<file path="src/rtl/seg7_pkg.sv">
// Shared types, constants and helpers for the four-digit seven-segment scanner.
// Latency: n/a (declarations only).
// Backpressure: n/a.
//
// Contents:
//   HEX_SEG   - hex nibble to active-low segment pattern, seg[0]=a .. seg[6]=g
//   SEG_OFF   - all segments dark
//   AN_OFF    - all anodes off
//   pins_t    - the registered pin bundle driven by the scanner
//   lz_blank  - leading-zero test for one digit position of the display word
package seg7_pkg;

    typedef logic [1:0]  digit_t;
    typedef logic [3:0]  nib_t;
    typedef logic [15:0] word_t;

    localparam logic [6:0] SEG_OFF = 7'h7F;
    localparam logic [3:0] AN_OFF  = 4'hF;

    // Index 0 sits in the least significant slice, so the list runs F down to 0.
    localparam logic [15:0][6:0] HEX_SEG = {
        7'b0001110,   // F
        7'b0000110,   // E
        7'b0100001,   // d
        7'b1000110,   // C
        7'b0000011,   // b
        7'b0001000,   // A
        7'b0010000,   // 9
        7'b0000000,   // 8
        7'b1111000,   // 7
        7'b0000010,   // 6
        7'b0010010,   // 5
        7'b0011001,   // 4
        7'b0110000,   // 3
        7'b0100100,   // 2
        7'b1111001,   // 1
        7'b1000000    // 0
    };

    // Everything that leaves the block goes through one register of this type,
    // so seg, dp, an and frame always change on the same edge.
    typedef struct packed {
        logic [6:0] seg;
        logic       dp;
        logic [3:0] an;
        logic       frame;
    } pins_t;

    localparam pins_t PINS_RESET = '{seg: SEG_OFF, dp: 1'b1, an: AN_OFF, frame: 1'b0};

    // A digit is a leading zero when it and every more significant digit are
    // zero. The rightmost digit always shows, so a zero word reads "   0".
    function automatic logic lz_blank(input word_t disp, input digit_t digit);
        word_t upper;
        upper = disp >> {digit, 2'b00};
        return (digit != 2'd0) && (upper == 16'h0000);
    endfunction

endpackage

</file>
<file path="src/rtl/seg7_decode.sv">
// Hex nibble to seven-segment pattern, active-low (a segment is lit when its bit is 0).
// Latency: combinational, zero cycles.
// Backpressure: none; output follows the input continuously.
//
// Ports:
//   nib  - hex digit 0..F
//   seg  - segment pattern, seg[0]=a .. seg[6]=g
module seg7_decode
    import seg7_pkg::*;
(
    input  logic [3:0] nib,
    output logic [6:0] seg
);

    assign seg = HEX_SEG[nib];

endmodule

</file>
<file path="src/rtl/seg7_scan.sv">
// Four-digit multiplexed seven-segment driver: hex decode, anode scan, PWM brightness, leading-zero blanking.
// Latency: one cycle from scan counter state to pins; a loaded word shows from the next frame's digit 0.
// Backpressure: none; load is a fire-and-forget strobe and the latest load in a frame wins.
//
// Ports:
//   clock, n_reset - rising-edge clock, asynchronous active-low reset
//   value, load    - word to display ([3:0] = rightmost digit) and its capture strobe
//   dp_mask        - per-digit decimal point enable, active-high, live
//   blank_lz       - blank leading zeros, live
//   bright         - brightness 0..15, live
//   seg, dp, an    - active-low segment, decimal point and anode pins
//   frame          - one-cycle pulse on the last cycle of digit 3's slot
module seg7_scan
    import seg7_pkg::*;
#(
    parameter int DIGIT_CYCLES = 100000,
    parameter int BLANK        = 16
)(
    input  logic        n_reset,
    input  logic        clock,
    input  logic [15:0] value,
    input  logic        load,
    input  logic [3:0]  dp_mask,
    input  logic        blank_lz,
    input  logic [3:0]  bright,
    output logic [6:0]  seg,
    output logic        dp,
    output logic [3:0]  an,
    output logic        frame
);

    // Slot counter width, and a wider width for the brightness product:
    // (bright+1) is at most 16, so four extra bits hold the product and the
    // fifth keeps BLANK + on-length from wrapping.
    localparam int CW = (DIGIT_CYCLES > 1) ? $clog2(DIGIT_CYCLES) : 1;
    localparam int PW = CW + 5;

    localparam logic [CW-1:0] SLOT_LAST = CW'(DIGIT_CYCLES - 1);
    localparam logic [PW-1:0] BLANK_W   = PW'(BLANK);
    localparam logic [PW-1:0] ACTIVE_W  = PW'(DIGIT_CYCLES - BLANK);

    // ------------------------------------------------------------------
    // Scan counters
    // ------------------------------------------------------------------
    logic [CW-1:0] slot_cnt;
    digit_t        digit;
    logic          slot_wrap;
    logic          frame_hit;

    assign slot_wrap = (slot_cnt == SLOT_LAST);
    assign frame_hit = slot_wrap && (digit == 2'd3);

    always_ff @(posedge clock or negedge n_reset) begin
        if (!n_reset) begin
            slot_cnt <= '0;
            digit    <= 2'd0;
        end else if (slot_wrap) begin
            slot_cnt <= '0;
            digit    <= digit + 2'd1;
        end else begin
            slot_cnt <= slot_cnt + CW'(1);
        end
    end

    // ------------------------------------------------------------------
    // Pending / displayed words
    // ------------------------------------------------------------------
    // disp only changes on the edge that ends the cycle in which the frame
    // pin is high, i.e. while the counters sit at digit 0, slot 0. Nothing is
    // lit in slot 0 (BLANK >= 1), so a half-old, half-new word is never seen.
    // A load landing on that same edge bypasses pending so it is not lost.
    word_t pending;
    word_t disp;
    word_t transfer_word;
    pins_t pins_q;

    assign transfer_word = load ? value : pending;

    always_ff @(posedge clock or negedge n_reset) begin
        if (!n_reset) begin
            pending <= '0;
            disp    <= '0;
        end else begin
            if (load) begin
                pending <= value;
            end
            if (pins_q.frame) begin
                disp <= transfer_word;
            end
        end
    end

    // ------------------------------------------------------------------
    // Digit select and decode
    // ------------------------------------------------------------------
    nib_t       nib;
    logic [6:0] dec_seg;
    logic       lz;

    assign nib = disp[{digit, 2'b00} +: 4];
    assign lz  = blank_lz && lz_blank(disp, digit);

    seg7_decode u_decode (
        .nib (nib),
        .seg (dec_seg)
    );

    // ------------------------------------------------------------------
    // Brightness window
    // ------------------------------------------------------------------
    // Anodes are lit for slot_cnt in [BLANK, BLANK + on_len). on_len scales
    // the post-blank part of the slot by (bright+1)/16, so bright=15 fills it.
    logic [PW-1:0] on_len;
    logic [PW-1:0] win_end;
    logic [PW-1:0] slot_w;
    logic          in_win;

    assign on_len  = ((PW'(bright) + PW'(1)) * ACTIVE_W) >> 4;
    assign win_end = BLANK_W + on_len;
    assign slot_w  = PW'(slot_cnt);
    assign in_win  = (slot_w >= BLANK_W) && (slot_w < win_end);

    // ------------------------------------------------------------------
    // Output register
    // ------------------------------------------------------------------
    // seg tracks the selected digit continuously; it only changes when the
    // digit or disp changes, both of which happen in slot 0 with anodes off.
    pins_t pins_nxt;

    always_comb begin
        pins_nxt       = PINS_RESET;
        pins_nxt.seg   = lz ? SEG_OFF : dec_seg;
        pins_nxt.frame = frame_hit;
        if (in_win) begin
            pins_nxt.an = ~(4'b0001 << digit);
            pins_nxt.dp = ~dp_mask[digit];
        end
    end

    always_ff @(posedge clock or negedge n_reset) begin
        if (!n_reset) begin
            pins_q <= PINS_RESET;
        end else begin
            pins_q <= pins_nxt;
        end
    end

    assign seg   = pins_q.seg;
    assign dp    = pins_q.dp;
    assign an    = pins_q.an;
    assign frame = pins_q.frame;

endmodule

</file>
<file path="config.mk">
export PLATFORM = asap7
export DESIGN_NAME = seg7_scan
export DESIGN_NICKNAME = d
export VERILOG_FILES = /design/src/rtl/seg7_pkg.sv /design/src/rtl/seg7_decode.sv /design/src/rtl/seg7_scan.sv
export SDC_FILE = /design/constraint.sdc
export NUM_CORES = 1
export LEC_CHECK = 0
export BUFFER_PORTS_ARGS = -buffer_cell BUFx2_ASAP7_75t_R
export CAP_MARGIN = 20
export CORE_MARGIN = 1.2
export CORE_UTILIZATION = 38
export CORNER = BC
export CTS_CLUSTER_SIZE = 40
export DETAILED_ROUTE_END_ITERATION = 12
export PLACE_DENSITY = 0.68
export SYNTH_ARGS = -nofsm -noshare
export SYNTH_HDL_FRONTEND = slang
export SYNTH_SLANG_ARGS = --single-unit
export TNS_END_PERCENT = 30
</file>
<file path="constraint.sdc">
# times in ps, capacitances in fF
create_clock -name clock -period 560 [get_ports clock]
set_input_delay 28 -clock clock [delete_from_list [all_inputs] [get_ports clock]]
set_output_delay 28 -clock clock [all_outputs]
set_load 1 [all_outputs]
</file>
==> impl_results.md <==
- Final WS setup: 257 ps
- Largest net degree at the start of global routing: 65
- Multi-input gate area: 31.5 um^2
- Cell repeated most along the worst path: OR5x1
- Switching pwr: 0.0000961 W
- FMAX: 3300 MHz
- Adder-Cell Fraction of Synth Area: 0.436%
- M4 GRT Util: 1.55%
- Initial core utilization: 38.7%
- Max incr delay on CP: 64 ps
- Synth Flop Type: DFFASRHQNx1
- Status: completed
- Yosys warns: 1
- Worst skew pair latency: 48 ps
- # rows: 46
- Most Used Layer, Global Route: M2
- Min-delay src: value[4]
- Clk buf depth: 2
- Hpwl dp: 785 um
- Crit. End Element: flip-flop
- Post-synthesis sequential area ratio: 40.3%
- Syn Area/Cell: 0.136 um^2
- Top delay family on crit path: simple AND/OR/NAND/NOR gates
- Seq. cell area: 24.3 um^2
- Final cell count without fillers: 633
- #FFs+latches synth: 64
- Largest family of logic cells by synthesized area: compound AO/OA/AOI/OAI gates
- Worst hold stages: 3
- Vias: 4279
- Share of the synthesized area in the top cell type: 40.3%
- Crit path max fanout: 9
- Post-synthesis to final-layout area growth: 14.3%
- GPL Wtd Cong: 0.559
- First-pass GRT wire length: 1840 um
- RSZ-0062 raised after global routing: false
- Largest cells by area after synthesis: DFFASRHQNx1, AO21x1, NAND2x1
- Worst slew pin tran: 225 ps
- Clock share of power: 44.4%
- Maximum vdd drop: 1.51 mV
- Dominant cell type by area after synthesis: DFFASRHQNx1
- Reg2Reg Depth: 7
- Setup CP Type: reg2reg
- Core ar.: 156 um^2
- Internal: 0.000208 W
- Leakage power: 36.6 nW
- Final Max Tran Viols: 0
- Most numerous cell in the Yosys netlist: DFFASRHQNx1
- Compound-Gate Fraction of Synth Area: 23.8%
- Clock sink total: 64
- Switching Share: 31.6%
- Fin Clk Skew: 4.34 ps
- Clock-pin transition on the worst setup and hold timing paths: 19 ps
- Io pins: 41
- Relative slew slack: 29.8%
- CTS tree: done
- Nets: 564
- M2 Track Usage GR: 14.4%
- Worst reg-to-reg setup slack: 257 ps
- Tcrit/Tclk final: 54.2%
- Detailed Route WL: 1090 um
- Most instantiated cells after synthesis: DFFASRHQNx1, AO21x1, INVx1, NAND2x1, BUFx2
- Routed len/inst: 1.72 um
- Overflow after GRT: 0
- Total CTS buffers: 9
- Setup violations, final: 0
- CP max stage cell: DFFASRHQNx1
- Synth cell types: 39
- Pwr dens: 4410 nW/um^2
- Hold buffers post-CTS: 16
- # resized after CTS: 0
- Simple-Gate Fraction of Synth Area: 23.3%
- DRC viols: 0
- Cells after synthesis: 442
- Pre-CTS setup slack: 250 ps
- H-Tree Depth: 3
- Worst R2R End: slot_cnt[16]
- Setup bufs post-CTS: 0
- Fraction of registers with async set/reset: 100%
- Final Hold Viols: 0
- Max Cap Violations: 0
- Vias in the first global route: 3918
- Cell area after synthesis: 60.2 um^2
- Worst path required time: 593 ps
- Reg-to-Reg Start: slot_cnt[4]
- Die Area: 225 um^2
- Root buffer cell: BUFx4
- Share of layout cells above drive strength 1: 32.5%
- XOR/XNOR Fraction of Synth Area: 4.82%
- Comb power frac: 16.4%
- Tot GR Track Use: 6.05%
- TritonRoute pass-1 iters: 4
- CP Launch Type: flip-flop
- Port Buffers: 40
- Register share of total power: 39.1%
- Worst Hold End: pending[4]
- Worst-path cell chain: OR5x1, OR4x1, OR3x2, OR5x1, OR3x1, XNOR2x1, AND2x4
- Min Tclk post-route: 303 ps
- CP arrival: 337 ps
- Placed cell count: 601
- Vias per inst: 6.76
- DRT iter0 DRCs: 136
- Antenna viol nets, final: 0
- Die height: 15.0 um
- WP buf/inv: 0
- # diodes: 0
- M3 GRT Util: 11.7%
- Crit path launch: slot_cnt[4]
- Layout fillers: 801
- Die extent in x: 15.0 um
- Setup TNS after final layout: 0 ps
- Finished Core Util: 44.2%
- Hold Path Class: in2reg
## kinds of logic (layout without fill, tap and decap cells)
| logic type | after synthesis | count (layout) |
|---|---|---|
| other cells | 1 | 64 |
| compound gates | 131 | 131 |
| xor+xnor | 18 | 18 |
| simple gates | 152 | 152 |
| fa+ha+maj | 2 | 2 |
| flops | 64 | 64 |
| buf+inv | 74 | 110 |
## stage by stage
step | hold slack (ps) | power [W] | cell area (um^2)
5_1_grt | 3.18 | 0.000314 | 68.8
6_report | 5.16 | 0.000304 | 68.8
3_3_place_gp | 44.1 | 0.000169 | 65.8
3_5_place_dp | 44.5 | 0.000169 | 65.8
4_1_cts | 5.47 | 0.000306 | 68.8
2_1_floorplan | 2.21 | 0.000160 | 63.0
## tightest hold or removal path, delay by kind of cell
kind	cells	cell delay [ps]
buffers and inverters	2	22
AO/OA/AOI/OAI	1	16
## state kept, by name, indices dropped and copies added, names as in the netlist
name and cells:
frame 1, seg 7, an 4, digit 2, dp 1, disp 16
slot_cnt 17, pending 16
## cells in the final DEF (no fill, tap or decap), types with 4 or more instances in the layout
cell type    netlist  routed
OAI21x1            8       8
OR3x1             20      20
AND4x1             8       8
AND3x1            14      14
OA211x2           10      10
NOR2x1            20      20
AO221x1           11      11
INVx1             38      38
AND5x1             6       6
XNOR2x2            6       6
BUFx2             33      56
OR2x2              7       7
BUFx4              0       9
NAND2x1           34      34
AO21x1            56      56
OA21x2            27      27
DFFASRHQNx1       64      64
XOR2x2            11      11
OR5x1              4       4
AOI21x1            5       5
TIEHIx1            1      64
AND2x2            29      29
OR4x1              6       6
## cell type report
| type | count | area share (%) |
|---|---|---|
| multi-input combinational | 303 | 45.8 |
| sequential | 64 | 35.2 |
| timing repair buffer | 56 | 5.93 |
| tie | 64 | 4.07 |
| tap | 92 | 3.90 |
| inverter | 38 | 2.41 |
| clock buffer | 11 | 2.01 |
| clock inverter | 5 | 0.635 |
## metal layers
layer	share of wire (%)	vias to the layer above	wire length [um]
M7	0	-	0
M2	42	2369	453
M1	-	1658	-
M5	2.8	2	31
M4	6.5	27	71
M3	49	223	534
M6	0	0	0
## worst max path at each step
stage / end / slack, ps / depth (start not counted)
floorplan: slot_cnt[16] / 272 / 9
detailed placement: an[1] / 250 / 8
global placement: an[1] / 258 / 8
global route: slot_cnt[16] / 250 / 7
CTS: slot_cnt[16] / 258 / 7
finish: slot_cnt[16] / 257 / 7
## power groups by stage
stage | Sequential, W | Clock [W] | Combinational (W)
5_1_grt | 0.000119 | 0.000143 | 0.0000526
6_report | 0.000119 | 0.000135 | 0.0000500
4_1_cts | 0.000119 | 0.000137 | 0.0000498
2_1_floorplan | 0.000122 | 0 | 0.0000378
3_5_place_dp | 0.000122 | 0 | 0.0000473
3_3_place_gp | 0.000122 | 0 | 0.0000465
No activity file was read; power rests on OpenSTA's default activity.
